**src/rtl/dvs_aer_rx.sv**
```systemverilog
// dvs_aer_rx: DVS camera AER receiver. Synchronizes the 4-phase req/ack
// handshake into clk, packs {pol, y, x} into one word and writes it to the
// event FIFO, applying a drop-or-stall policy when the FIFO is full.
// Optional build macro: DVS_AER_DROP_COUNT_EN adds drop_clr / drop_count.
module dvs_aer_rx #(
  parameter int unsigned X_W          = 8,
  parameter int unsigned Y_W          = 8,
  parameter int unsigned DATA_W       = X_W + Y_W + 1,
  parameter int unsigned SYNC_STAGES  = 2,
  parameter int unsigned DROP_ON_FULL = 1
`ifdef DVS_AER_DROP_COUNT_EN
  ,
  parameter int unsigned CNT_W        = 16
`endif
) (
  input  logic              clk,
  input  logic              rst_n,
  input  logic              enable,
  input  logic              aer_req,
  input  logic [X_W-1:0]    aer_x,
  input  logic [Y_W-1:0]    aer_y,
  input  logic              aer_pol,
  output logic              aer_ack,
  output logic [DATA_W-1:0] fifo_data,
  output logic              fifo_push,
  input  logic              fifo_full
`ifdef DVS_AER_DROP_COUNT_EN
  ,
  input  logic              drop_clr,
  output logic [CNT_W-1:0]  drop_count
`endif
);

  // One-hot encoding so aer_ack / fifo_push come straight off a single flop.
  typedef enum logic [3:0] {
    StIdle  = 4'b0001,
    StStall = 4'b0010,
    StPush  = 4'b0100,
    StAck   = 4'b1000
  } state_e;

  state_e                 state_q;
  logic [SYNC_STAGES-1:0] sync_q;
  logic [SYNC_STAGES-1:0] fill_q;
  logic                   armed_q;
  logic                   req_s;

  assign req_s     = sync_q[SYNC_STAGES-1];
  assign fifo_push = state_q[2];
  assign aer_ack   = state_q[3];

  // Synchronize aer_req and arm once a genuine low has been observed.
  // fill_q marks when the chain holds real samples rather than reset zeros,
  // so a request held high across reset cannot arm the receiver.
  always_ff @(posedge clk or negedge rst_n) begin
    if (!rst_n) begin
      sync_q  <= '0;
      fill_q  <= '0;
      armed_q <= 1'b0;
    end else begin
      sync_q  <= {sync_q[SYNC_STAGES-2:0], aer_req};
      fill_q  <= {fill_q[SYNC_STAGES-2:0], 1'b1};
      armed_q <= armed_q | (fill_q[SYNC_STAGES-1] & ~req_s);
    end
  end

  // Handshake FSM, event capture and (optionally) the drop counter.
  always_ff @(posedge clk or negedge rst_n) begin
    if (!rst_n) begin
      state_q    <= StIdle;
      fifo_data  <= '0;
`ifdef DVS_AER_DROP_COUNT_EN
      drop_count <= '0;
`endif
    end else begin
      unique case (state_q)
        StIdle: begin
          if (req_s && enable && armed_q) begin
            fifo_data <= {aer_pol, aer_y, aer_x};
            if (!fifo_full) begin
              state_q <= StPush;
            end else if (DROP_ON_FULL != 0) begin
              // Ack without pushing: the event is discarded.
              state_q <= StAck;
`ifdef DVS_AER_DROP_COUNT_EN
              if (drop_count != '1) drop_count <= drop_count + 1'b1;
`endif
            end else begin
              state_q <= StStall;
            end
          end
        end
        StStall: begin
          if (!fifo_full) state_q <= StPush;
        end
        StPush: begin
          state_q <= StAck;
        end
        StAck: begin
          if (!req_s) state_q <= StIdle;
        end
        default: begin
          state_q <= StIdle;
        end
      endcase
`ifdef DVS_AER_DROP_COUNT_EN
      // Clear overrides any increment in the same cycle.
      if (drop_clr) drop_count <= '0;
`endif
    end
  end

endmodule

```
**config.mk**
```make
export PLATFORM = ihp-sg13g2
export DESIGN_NAME = dvs_aer_rx
export DESIGN_NICKNAME = d
export VERILOG_FILES = /design/src/rtl/dvs_aer_rx.sv
export SDC_FILE = /design/constraint.sdc
export NUM_CORES = 1
export LEC_CHECK = 0
export BUFFER_PORTS_ARGS = -buffer_cell sg13g2_buf_2
export CORE_MARGIN = 20
export CORE_UTILIZATION = 40
export DETAILED_ROUTE_END_ITERATION = 10
export GPL_TIMING_DRIVEN = 0
export PLACE_DENSITY = 0.69
export SETUP_SLACK_MARGIN = 0.3
export SYNTH_ARGS = -nofsm -noshare
export SYNTH_HDL_FRONTEND = slang
export SYNTH_SLANG_ARGS = --single-unit
```
**constraint.sdc**
```tcl
create_clock -name clk -period 1.4 [get_ports clk]
set_input_delay 0 -clock clk [delete_from_list [all_inputs] [get_ports clk]]
set_output_delay 0 -clock clk [all_outputs]
set_load 0.05 [all_outputs]
```
After elaboration in Yosys (flattened, before gate mapping)
Index checks and enable logic that the tools add are counted.

Eq/ne operators: 7. Muxes and demuxes: 5. Bitwise gates (word level): 3. Reductions and logical operators: 4.

Operators by type and width (count): $mux W4 (4); $pmux W4 S4 (1); $ne A2 B2 Y1 const B (3); $eq A4 B1 Y1 const B (1); $eq A4 B2 Y1 const B (1); $eq A4 B3 Y1 const B (1); $eq A4 B4 Y1 const B (1); $reduce_and A3 Y1 (1); $logic_and A1 B1 Y1 (2); $reduce_and A2 Y1 (1); $and A1 B1 Y1 (1); $not A1 Y1 (1); $or A1 B1 Y1 (1).

Register bits: 26. Input bits: 22. Output and inout bits: 19. Logic and storage cells: 24.

Longest topological paths before layout
Gate-level depths: netlist of run 1.

Depth in word-level cells: 4. Gate-level depth with buffers: 4. Mapped depth without buffers: 3.

Worst setup path before layout of run 1
No wires, ideal clock.

Kind: register to register. Start: register state_q[2]. End: register fifo_data[0]. Library setup time: 0.123 ns. Data arrival time: 0.912 ns. Required time: 1.277 ns. Setup slack: 0.365 ns. Stages on the path, launching flop included: 5. Path buffers: 1. Period minus slack after synthesis: 1.035 ns. Cells stage by stage: dfrbpq_1 -> nand2b_1 -> nor4_2 -> buf_8 -> mux2_1.

Word-level cells in the longest chain between the ends: 2.

RTL lines: start, declared (RTL line 42) `state_e state_q;`; start signal, assigned (RTL line 70) `state_q <= StIdle;`; start signal, assigned (RTL line 81) `state_q <= StPush;`; start signal, assigned (RTL line 84) `state_q <= StAck;`; $eq A4 B1 Y1 (RTL line 76) `unique case (state_q)`; $reduce_and A2 Y1 (no source line); end signal, assigned (RTL line 79) `fifo_data <= {aer_pol, aer_y, aer_x};`; end, declared (RTL line 24) `output logic [DATA_W-1:0] fifo_data,`.

No other way between the ends. A chain may end at the register's enable or synchronous reset.

Worst setup path in the final report of run 1
Start: register state_q[2]. End: register fifo_data[1].

Same word-level chain as after synthesis.

==> results of run 1 <==
==> metal layers <==
layer	GRT usage (%)	vias up
Metal3	5.94	0
Metal1	-	363
Metal5	0	-
Metal2	13.3	291
Metal4	0	0
==> where the power goes <==
part | total (mW) | internal (mW) | switching (mW)
clock | 0.224 | 0.0782 | 0.145
combinational | 0.514 | 0.206 | 0.309
sequential | 1.17 | 1.13 | 0.0446
==> logic make-up (layout without fill, tap and decap cells) <==
kind of cell           count (synthesis)  after routing
AOI/OAI and AO/OA                      3              3
DFF                                   25             25
and+or+nand+nor                        7              7
muxes                                 17             17
other                                  1              1
buffers and inverters                  4             80
==> sequential cells by signal (all words and copies together), names as in the netlist <==
register   count
fifo_data     17
state_q        3
sync_q         2
armed_q        1
fill_q         2
==> final cells by class <==
| class | count | share of cell area, % |
|---|---|---|
| Sequential cell | 25 | 48.5 |
| Timing Repair Buffer | 68 | 29.9 |
| Multi-Input combinational cell | 27 | 16.6 |
| Buffer | 2 | 1.86 |
| Clock buffer | 5 | 1.79 |
| Clock inverter | 3 | 0.645 |
| Inverter | 2 | 0.430 |
| Tie cell | 1 | 0.287 |
==> worst min-delay path: cells and delay by family <==
kind,cells,cell delay (ps)
buffers and inverters,3,280
==> worst max path at each step <==
stage	from	endpoint	cells after the start
global placement	state_q[2]$_DFFE_PN0P_	fifo_data[1]$_DFFE_PN0P_	4
detailed placement	state_q[2]$_DFFE_PN0P_	fifo_data[3]$_DFFE_PN0P_	5
finish	state_q[2]$_DFFE_PN0P_	fifo_data[1]$_DFFE_PN0P_	6
global route	state_q[2]$_DFFE_PN0P_	fifo_data[1]$_DFFE_PN0P_	6
CTS	state_q[2]$_DFFE_PN0P_	fifo_data[5]$_DFFE_PN0P_	6
floorplan	state_q[2]$_DFFE_PN0P_	fifo_data[0]$_DFFE_PN0P_	4
==> placed cells by master, fill, tap and decap left out, types with 2 or more instances in the layout <==
master and n:
a21o_1 2, buf_1 5, buf_8 2, dfrbpq_1 24, buf_4 2, nand2b_1 2
buf_2 47, dlygate4sd3_1 19, mux2_1 17, inv_1 5
==> metrics by stage <==
| stage | area [um2] | hold WS [ps] | util [%] | setup WS, ps | cells |
|---|---|---|---|---|---|
| 2_1_floorplan | 1710 | 32.2 | - | 365 | 57 |
| 3_3_place_gp | 2070 | 91.8 | 52.9 | 484 | 97 |
| 3_5_place_dp | 2120 | 92.7 | 54.2 | 189 | 104 |
| 4_1_cts | 2520 | 196 | 64.2 | 347 | 133 |
| 5_1_grt | 2530 | 208 | 64.6 | 317 | 133 |
| 6_report | 2530 | 198 | 64.6 | 370 | 133 |
==> timing repair <==
action                                  CTS  global route
hold buffers                             19             0
setup buffers                             2             0
gates resized for setup                   2             4
hold endpoints to repair                 20             0
endpoints found under the setup margin   16            15
pin swaps                                 1             0
==> flow_results.org, run 1 <==
** Synth
- Synth top area cells :: dfrbpq_1, mux2_1, buf_8, a21o_1, nor4_2
- Most frequent cell after synthesis :: dfrbpq_1
- Instance count of the mapped netlist :: 57
- Summed over all instances, the cell type with the most area after synthesis is dfrbpq_1.
- Counting instances in the post-synthesis netlist gives the leading cell types as dfrbpq_1, mux2_1.
- #FFs+latches synth :: 25
- Counting every net in the synthesized netlist gives between 70 and 80.
- Sequential-to-total area share from yosys stat :: 71.6%
- Post-synthesis compound-gate area fraction :: around 2.0%
- Combinational family with the most area after synthesis :: multiplexers
- In the synthesized netlist, mux cells make up 18.0% of the area.
- After synthesis, the largest area contributor takes up just over 70% of total cell area.
- Netlist cell types :: 13
- Dividing the synthesized area by the synthesized cell count gives 30.0 um2.
- Most used flip-flop cell after synthesis :: dfrbpq_1
- After Yosys synthesis, XOR and XNOR cells account for 0% of the synthesized area.
- For this run, the number of Yosys warnings is 1.
- Simple-gate share of the synthesized area :: under 10%
- Mapped cell area :: about 0.0017 mm2

** GRT
- Maximum number of pins on one net before global-route repair :: 9
- Number of global-route vias before repair :: 754
- The number of antenna violations at the first check in global routing came to 0.
- Global-route usage over all layers :: 4.56%
- Overall overflow remaining after global route :: 0
- First-pass GRT wire length :: 5.19 mm

** Critical path
- Category of the critical setup timing path :: reg -> reg
- Register-to-Register Path Depth :: 6
- In this design, the largest share of critical-path delay is due to buffers and inverters.
- In this run the worst path has a maximum fanout of 8.
- Data on the critical path is required at its endpoint by around 1500 ps.
- Buf/Inv on CP :: 3
- Critical path data arrival time :: around 1100 ps
- Start of the worst register-to-register path :: state_q[2]$_DFFE_PN0P_
- The setup check on the worst reg-to-reg path leaves a slack of 370 ps.
- The largest single stage delay on the critical path is 210 ps.
- Crit path launch type :: register
- Crit end category :: register
- Endpoint of the lowest-slack register-to-register path :: fifo_data[1]$_DFFE_PN0P_
- Crit-path cells :: nand2b_1 -> nor4_2 -> buf_2 -> buf_8 -> buf_4 -> mux2_1
- Library cell contributing the largest single delay on the critical path :: dfrbpq_2

** Drt
- In the routed design, unresolved DRC markers number 0.
- After detailed routing, the wire length on Metal2 is 2.18 mm.
- The detailed router used layers up to and including Metal3.
- The detailed router placed 654 vias in this run.
- For this block, the routed nets add up to about 3.4 mm of wire.
- Dividing the detail-routed wire length by the instance count gives approximately 26 um.
- Drt via density :: 4.92
- The count of nets left with antenna violations once routing finished came out at 0.
- Before antenna repair, the detailed router went through 3 iterations.
- Number of DRC markers in iteration 0 :: 23
- The routed design uses between 1 and 1.5 mm of Metal3 wire.
- Length of routed Metal4 wiring :: 0 um

** Floorplan
- The floorplan step defined a die boundary enclosing 0.0111 mm2.
- During tapcell insertion the tool placed 0 well taps.
- Core Region :: 0.00392 mm2
- 41 I/O pins were placed.
- Starting Density :: a little over two fifths
- Standard-cell row count :: 16
- Die W :: 105 um
- Overall die height :: 105 um

** Placed design
- IO Port Bufs :: 40
- Once detailed placement completed, the half-perimeter wirelength came to 2.43 mm.
- Routability-driven placement finished with a final weighted congestion of 0.527.

** Finish
- Footprint of the flip-flops and latches :: approximately 0.0012 mm2
- Multi-input gate area in the final layout :: 421 um2
- The repair_antennas step left the layout with diodes totalling 0.
- Layout net count :: 154
- Relative to the synthesized area, the layout overhead comes to 47.9%.
- The post-route netlist has about 40% of its cells at a drive strength greater than 1.
- Filler cell count :: approximately 190

** Timing
- Pins over their fanout limit :: 0
- Final number of max-transition violations :: 0
- On the final layout, the worst clock skew is 3.57 ps.
- Total negative setup slack :: 0 ps
- Relative slew margins :: 91.0%
- After layout, the worst path uses 73.5% of the clock period.
- Fmax achieved :: 971 MHz
- Final hold vios :: 0
- Setup repair after global routing left no endpoint under its margin.
- Clock period minus worst slack :: 1030 ps
- Final-report setup violation count :: 0
- For the pin with the worst max-slew slack, the measured transition is 227 ps.

** Clock network
- Sink count of the clock tree :: 25
- Later-pin clock latency in the skew report :: around 200 ps
- The tree is rooted in a buf_2.
- Number of H-tree levels :: 2
- Clock-pin slew was measured on the worst setup and hold paths at 70 ps.
- Clock tree from TritonCTS :: built
- The longest clock path from root to sink contains 2 buffers.
- CTS buffer count :: 5

** Pwr
- Overall power consumption after layout is estimated at 1.91 mW.
- For this design the ratio of total power to cell area is 755 mW/mm2.
- Summed over all cells, the static leakage comes to between 100 and 150 nW.
- VDD IR-drop max :: 5.13 mV

** Status
- The flow ran to the end, and the final reports show no timing, DRC or antenna violations.

** Job
- Number of max-cap violations :: 0

** Hold path
- Class of the worst hold path :: in -> async
Power figures use the tool's default switching activity.
==> run 2, diff against run 1 <==
==> constraint.sdc (replaced) <==
create_clock -name clk -period 1.05 [get_ports clk]
set_input_delay 0 -clock clk [delete_from_list [all_inputs] [get_ports clk]]
set_output_delay 0 -clock clk [all_outputs]
set_load 0.05 [all_outputs]
==> flow_results.org, run 2 (same netlist as run 1, synthesis figures left out) <==
** Timing
- Setup repair after global routing missed its margin :: true (was false)
- The max-fanout violation count is 0 (unchanged).
- The final max-slew violation count came to 0 (unchanged).
- The period utilization is 88.5% (was 73.5%).
- Final Worst Setup Slack :: 121 ps (was 370 ps)
- Final worst clock skew :: 7.99 ps (was 3.57 ps)
- Final-report setup violation count :: 0 (unchanged)
- Final hold vios :: 0 (unchanged)
- The final worst hold slack was 196 ps (was 198 ps).
- The post-route minimum period was 929 ps (was 1030 ps).
- The peak clock frequency supported by timing came to 1080 MHz (was 971 MHz).
- Least-Margin Pin Slew :: 227 ps (about the same)
- The summed negative setup slack over all endpoints is 0 ps (unchanged).
- The worst slew margin relative to its limit is 91.0% (about the same).

** Placed design
- DP Area :: 0.00213 mm2 (was 0.00212 mm2)
- The worst setup timing slack at the placement stage is -101 ps (was 189 ps).
- The number of buffers added on ports was 40 (unchanged).
- Placed cell count :: 104 (unchanged)
- Final GP Congestion :: 0.508 (was 0.527)
- Detailed-placement wirelength estimate :: 2.49 mm (was 2.43 mm)

** Clock network
- The clock edge transition at the registers on the reported setup and hold paths is 80 ps (was 70 ps).
- The root buffer cell is buf_2 (unchanged).
- The number of H-tree levels is 2 (unchanged).
- The CTS buffer count was 5 (unchanged).
- Later-pin clock latency in the skew report :: 210 ps (was 200 ps)
- The maximum buffer depth of the clock tree is 2 (unchanged).
- Sink count of the clock tree :: 25 (unchanged)
- Clock tree from TritonCTS :: built (unchanged)

** Finish
- Fraction of layout cells with a size suffix above 1 :: 42.8% (was 39.8%)
- Diode count :: 0 (unchanged)
- The final design utilization was 68.1% (was 64.6%).
- Largest register FFs :: 17 (unchanged)
- Number of cells in the finished layout apart from fillers :: 138 (was 133)
- Commonest cells after routing, fill and taps aside: buf_2, dfrbpq_1, dlygate4sd3_1 (unchanged).
- The number of nets in the layout was 159 (was 154).
- Area added between synthesis and finish :: 56.1% (was 47.9%)
- Largest registers :: fifo_data: 17 flops, state_q: 3 flops (unchanged)
- The final instance area came to 0.00267 mm2 (was 0.00253 mm2).
- Top register by number of flip-flops :: fifo_data (unchanged)
- Most frequent standard cell in the layout excluding fill and tap cells :: buf_2 (unchanged)

** Floorplan
- The initial core utilization was 43.7% (unchanged).
- The area of the die was 0.0111 mm2 (unchanged).
- The core outline area was 0.00392 mm2 (unchanged).
- The standard-cell row count was 16 (unchanged).
- TAP cells :: 0 (unchanged)
- The die boundary width is 105 um (unchanged).
- The number of top-level pins came to 41 (unchanged).
- The chip height was 105 um (unchanged).

** GRT
- The wire length of the first global-routing pass is 5.23 mm (was 5.19 mm).
- Overall overflow remaining after global route :: 0 (unchanged)
- The number of antenna violations at the first check in global routing is 0 (unchanged).
- The maximum number of pins on one net before global-route repair came to 9 (unchanged).
- The global-route usage over all layers is 4.78% (was 4.56%).
- The via count of the first global-routing pass was 711 (was 754).

** Critical path
- Buf/Inv on CP :: 3 (unchanged)
- Delay of the slowest cell on the worst path :: 210 ps (about the same)
- The critical path data arrival time came to 1020 ps (was 1120 ps).
- The worst setup path category is reg -> reg (unchanged).
- Register-to-Register Path Depth :: 6 (unchanged)
- The startpoint class of the critical path is a register (unchanged).
- The top fanout value on the critical path is 8 (unchanged).
- The required time of the critical path is 1140 ps (was 1490 ps).
- Crit-path cells: nand2b_1 -> nor4_2 -> buf_2 -> buf_8 -> buf_16 -> mux2_1 (was nand2b_1 -> nor4_2 -> buf_2 -> buf_8 -> buf_4 -> mux2_1).
- The cell with the biggest individual delay on the critical path is dfrbpq_2 (unchanged).
- The kind of cell with the highest combined delay on the critical path is buffers and inverters (unchanged).
- The instance count on the critical path is 6 (unchanged).
- The critical path capture point type is a register (unchanged).
- The register-to-register setup slack is 120 ps (was 370 ps).

** Drt
- The average vias per placed instance was 4.78 (was 4.92).
- Routed wire length :: 3.53 mm (was 3.40 mm)
- Detail-routed net length per standard cell :: 25.6 um (was 25.5 um)
- Routed via count :: 660 (was 654)
- Number of optimization iterations in the first detailed-route pass :: 2 (was 3)
- Drc violations :: 0 (unchanged)
- The residual antenna-violating net count after detailed routing came to 0 (unchanged).
- The iteration-0 DRC count of the detailed router came to 15 (was 23).

** Status
- Outcome :: finished, final reports clean (unchanged)

** Pwr
- The maximum ir drop on the vdd rail was 9.04 mV (was 5.13 mV).
- Leakage :: 108 nW (about the same)
- The total power per unit cell area is 970 mW/mm2 (was 755 mW/mm2).
- The total power after layout came to 2.59 mW (was 1.91 mW).

** Hold path
- Class of the worst hold path :: reg -> reg (was in -> async)
- Hold Crit Depth :: 0

** Job
- Number of max-cap violations :: 0 (unchanged)
run 2: cell types whose count changed in the layout (fill, tap and decap cells not counted):
cell,previous run,this run
dfrbpq_2,1,4
buf_4,2,0
buf_1,5,8
nand2_1,1,0
buf_16,0,2
nand2_2,0,1
dfrbpq_1,24,21
buf_8,2,4
run 2: layout make-up:
class	instances	area [um2]
timing repair buffer	73	887
buffer	2	47.2
tie	1	7.26
multi-input combinational	27	425
fill	162	1250
sequential	25	1230
clock inverter	3	16.3
clock buffer	5	45.4
inverter	2	10.9
run 2: worst reg2reg max path, stage by stage, from the launching register on:
cell and delay [ps]:
dfrbpq_2 210, nand2b_1 70, nor4_2 110, buf_2 120
buf_8 80, buf_16 70, mux2_1 160
run 2: path summary, 6_finish.rpt:
| check | start | end |
|---|---|---|
| max | sync_q[1]$_DFF_PN0_ | fifo_data[7]$_DFFE_PN0P_ |
| max reg2reg | sync_q[1]$_DFF_PN0_ | fifo_data[7]$_DFFE_PN0P_ |
| min reg2reg | fill_q[0]$_DFF_PN0_ | fill_q[1]$_DFF_PN0_ |
| min in group asynchronous | rst_n | state_q[0]$_DFFE_PN1P_ |
| min | fill_q[0]$_DFF_PN0_ | fill_q[1]$_DFF_PN0_ |
| max in group asynchronous | rst_n | fifo_data[10]$_DFFE_PN0P_ |
run 2: per-layer routing:
layer	up-vias	share of wire (%)	wire length, um	global-route usage [%]
Metal1	372	-	-	-
Metal2	286	65	2300	14.7
Metal3	2	35	1230	5.68
Metal4	0	0.25	9	0
Metal5	-	0	0	0
run 2: what timing repair did:
| item | CTS | global route |
|---|---|---|
| hold buffers | 19 | 0 |
| hold endpoints to repair | 20 | 0 |
| resized for setup | 10 | 4 |
| setup endpoints to repair | 20 | 20 |
| pin swaps | 1 | 1 |
| setup buffers | 5 | 2 |
run 2: where the power goes:
part | total [mW] | internal [mW] | switching (mW)
combinational | 0.723 | 0.303 | 0.420
sequential | 1.57 | 1.51 | 0.0615
clock | 0.301 | 0.104 | 0.197
total | 2.59 | 1.91 | 0.679
==> run 3, diff against run 2 <==
==> constraint.sdc (replaced) <==
create_clock -name clk -period 1.18 [get_ports clk]
set_input_delay 0.354 -clock clk [delete_from_list [all_inputs] [get_ports clk]]
set_output_delay 0.354 -clock clk [all_outputs]
set_load 0.05 [all_outputs]
==> flow_results.org, run 3 (same netlist as run 1, synthesis figures left out) <==
** Status
- Outcome :: finished, final reports clean (unchanged)

** Pwr
- Fraction of power consumed by sequential logic :: 56.9% (was 60.5%)
- Share of total power consumed by net switching :: 24.8% (was 26.2%)
- Total power :: 2.55 mW (was 2.59 mW)
- The clock share of power is 10.2% (was 11.6%).
- VDD IR-drop max :: 7.26 mV (was 9.04 mV)
- Proportion of power drawn by combinational gates :: 32.9% (was 27.9%)
- Leakage :: 107 nW (was 108 nW)
- The total net switching power came to 0.631 mW (was 0.679 mW).
- Cell-internal power :: 1.92 mW (was 1.91 mW)
- The total power per unit cell area was 957 mW/mm2 (was 970 mW/mm2).

** Critical path
- The endpoint of the worst register-to-register path is fifo_data[2]$_DFFE_PN0P_ (was fifo_data[7]$_DFFE_PN0P_).
- The startpoint of the worst-slack reg-to-reg timing path is state_q[2]$_DFFE_PN0P_ (was sync_q[1]$_DFF_PN0_).
- The depth of the most critical reg-to-reg path came to 6 (unchanged).
- The startpoint class of the critical path is a register (unchanged).
- Library cell contributing the largest single delay on the critical path :: dfrbpq_2 (unchanged)
- Reg2Reg Setup Slack :: 250 ps (was 120 ps)
- Crit end category :: register (unchanged)
- The worst setup path category is reg -> reg (unchanged).
- Crit-path cells :: nand2b_1 -> nor4_2 -> buf_2 -> buf_8 -> buf_1 -> mux2_1 (was nand2b_1 -> nor4_2 -> buf_2 -> buf_8 -> buf_16 -> mux2_1)
- Delay of the slowest cell on the worst path :: 210 ps (about the same)
- The top fanout value on the critical path came to 3 (was 8).
- Critical path data arrival time :: 1010 ps (was 1020 ps)
- The required time of the critical path was 1260 ps (was 1140 ps).

** Clock network
- Cts-stage hold buffer count :: 0 (was 19)
- The clock edge transition at the registers on the reported setup and hold paths came to 70 ps (was 80 ps).
- CTS Root Cell :: buf_2 (unchanged)
- The clock sink count is 25 (unchanged).
- Number of H-tree levels :: 2 (unchanged)
- The CTS buffer count is 5 (unchanged).
- Clock tree from TritonCTS :: built (unchanged)
- The maximum buffer depth of the clock tree is 2 (unchanged).
- The insertion delay to the later sink of the worst-skew pair is 190 ps (was 210 ps).

** Hold path
- The class of the worst hold path was reg -> reg (unchanged).
- The capture endpoint of the worst hold path is fill_q[1]$_DFF_PN0_ (unchanged).
- Worst hold start :: fill_q[0]$_DFF_PN0_ (unchanged)
- The number of cells on the worst hold path was 0 (unchanged).

** Floorplan
- Standard-cell row count :: 16 (unchanged)
- TAP cells :: 0 (unchanged)
- Overall die height :: 105 um (unchanged)
- The initial core utilization is 43.7% (unchanged).
- Die W :: 105 um (unchanged)
- The number of top-level pins is 41 (unchanged).
- Core Region :: 0.00392 mm2 (unchanged)
- Total Die Area :: 0.0111 mm2 (unchanged)

** Timing
- The worst slew margin relative to its limit came to 91.2% (was 91.0%).
- Final-report setup violation count :: 0 (unchanged)
- The setup clock skew after layout is 4.04 ps (was 7.99 ps).
- Worst hold slack :: 202 ps (was 196 ps)
- The peak clock frequency supported by timing came to 1070 MHz (was 1080 MHz).
- Least-Margin Pin Slew :: 221 ps (was 227 ps)
- Pins over their fanout limit :: 0 (unchanged)
- Final hold vios :: 0 (unchanged)
- Final number of max-transition violations :: 0 (unchanged)
- Clock period minus worst slack :: 931 ps (was 929 ps)
- Setup repair after global routing missed its margin :: true (unchanged)
- The period utilization is 78.9% (was 88.5%).

** Finish
- Layout net count :: 147 (was 159)
- Most frequent standard cell in the layout excluding fill and tap cells :: buf_2 (unchanged)
- Fraction of layout cells with a size suffix above 1 :: 54.8% (was 42.8%)
- Commonest cells after routing, fill and taps aside: buf_2, buf_8, mux2_1, buf_1, dfrbpq_2 (was buf_2, dfrbpq_1, dlygate4sd3_1).
- The register with the most flip-flops is fifo_data (unchanged).
- Largest registers :: fifo_data: 17 flops, state_q: 3 flops (unchanged)
- Area added between synthesis and finish :: 55.6% (was 56.1%)
- Diode count :: 0 (unchanged)
- The number of flip-flops in the largest register was 17 (unchanged).

** GRT
- The number of antenna violations at the first check in global routing was 0 (unchanged).
- Global-route track usage on Metal2 :: 13.0% (was 14.7%)
- The via count of the first global-routing pass came to 674 (was 711).
- Maximum number of pins on one net before global-route repair :: 9 (unchanged)
- The sum of overflow across all layers after global routing was 0 (unchanged).
- Metal3 track demand over resource in global routing :: 5.48% (was 5.68%)
- The Metal4 usage in global routing came to 0% (unchanged).
- The global-route usage over all layers was 4.36% (was 4.78%).
- First-pass GRT wire length :: 5.06 mm (was 5.23 mm)
- Layer with the highest usage after global routing :: Metal2 (unchanged)

** Placed design
- The global placer's final weighted congestion was 0.518 (was 0.508).
- The placed wire-length estimate after detailed placement came to 2.53 mm (was 2.49 mm).
- IO Port Bufs :: 40 (unchanged)

** Drt
- The final wirelength came to 3.34 mm (was 3.53 mm).
- The residual antenna-violating net count after detailed routing was 0 (unchanged).
- The routed wirelength normalized by instance count is 26.5 um (was 25.6 um).
- Number of optimization iterations in the first detailed-route pass :: 3 (was 2)
- The amount of wire on Metal3 after detailed routing is 1.13 mm (was 1.23 mm).
- The detailed-routed wire length on Metal4 came to 0 um (was 9 um).
- The iteration-0 DRC count of the detailed router was 27 (was 15).
- The routed length on Metal2 is 2.21 mm (was 2.30 mm).
- The remaining routing DRC violations is 0 (unchanged).
- Drt via density :: 5.02 (was 4.78)
- The via count of the routed design is 632 (was 660).

** Job
- Number of max-cap violations :: 0 (unchanged)
[run 3: area by class of cell]
class                           count  area [um2]
Clock buffer                        5        45.4
Buffer                              2        47.2
Clock inverter                      3        16.3
Timing Repair Buffer               61         856
Sequential cell                    25        1250
Fill cell                         176        1260
Multi-Input combinational cell     27         425
Inverter                            2        10.9
Tie cell                            1        7.26
[run 3: power by group through the flow]
stage / combinational [mW] / clock, mW / sequential (mW)
after detailed placement: 0.569 / 0 / 1.42
after floorplan: 0.120 / 0 / 1.67
final: 0.839 / 0.260 / 1.45
after CTS: 0.794 / 0.265 / 1.44
after global placement: 0.560 / 0 / 1.41
after global routing: 0.875 / 0.296 / 1.46
[run 3: per-layer routing]
layer	share of wire, %	up-vias
Metal5	0	-
Metal4	0	0
Metal3	34	0
Metal2	66	283
Metal1	-	349
[run 3: per-stage QoR]
step | setup TNS, ps | cell area, um2 | util, % | setup WS, ps | instances
after floorplan | 0 | 1720 | - | 199 | 57
after detailed placement | -2150 | 2130 | 54.4 | -154 | 104
after CTS | 0 | 2560 | 65.4 | 264 | 117
final | 0 | 2660 | 67.9 | 249 | 126
after global routing | 0 | 2660 | 67.9 | 219 | 126
after global placement | 0 | 2080 | 53.1 | 103 | 97
[run 3: how the worst max path moves through the flow]
stage                                      start                   endpoint  slack, ps  cells past startpoint
after floorplan                           enable   fifo_data[0]$_DFFE_PN0P_        200                      4
after global placement                    enable   fifo_data[8]$_DFFE_PN0P_        100                      5
after detailed placement                  enable   fifo_data[3]$_DFFE_PN0P_       -150                      6
after CTS                 state_q[2]$_DFFE_PN0P_  fifo_data[10]$_DFFE_PN0P_        260                      6
after global routing      state_q[2]$_DFFE_PN0P_   fifo_data[2]$_DFFE_PN0P_        220                      6
final                     state_q[2]$_DFFE_PN0P_   fifo_data[2]$_DFFE_PN0P_        250                      6
[run 3: worst max-delay path, delay by kind of cell, from the launching register on]
kind                   cells  cell delay [ps]
multiplexers               1              150
flip-flops                 1              210
AND/OR/NAND/NOR            2              180
buffers and inverters      3              270
[run 3: repair_timing]
item | 4_1_cts | 5_1_grt
setup endpoints to repair | 37 | 38
setup buffers | 5 | 9
pin swaps | 1 | 0
resized for setup | 48 | 12
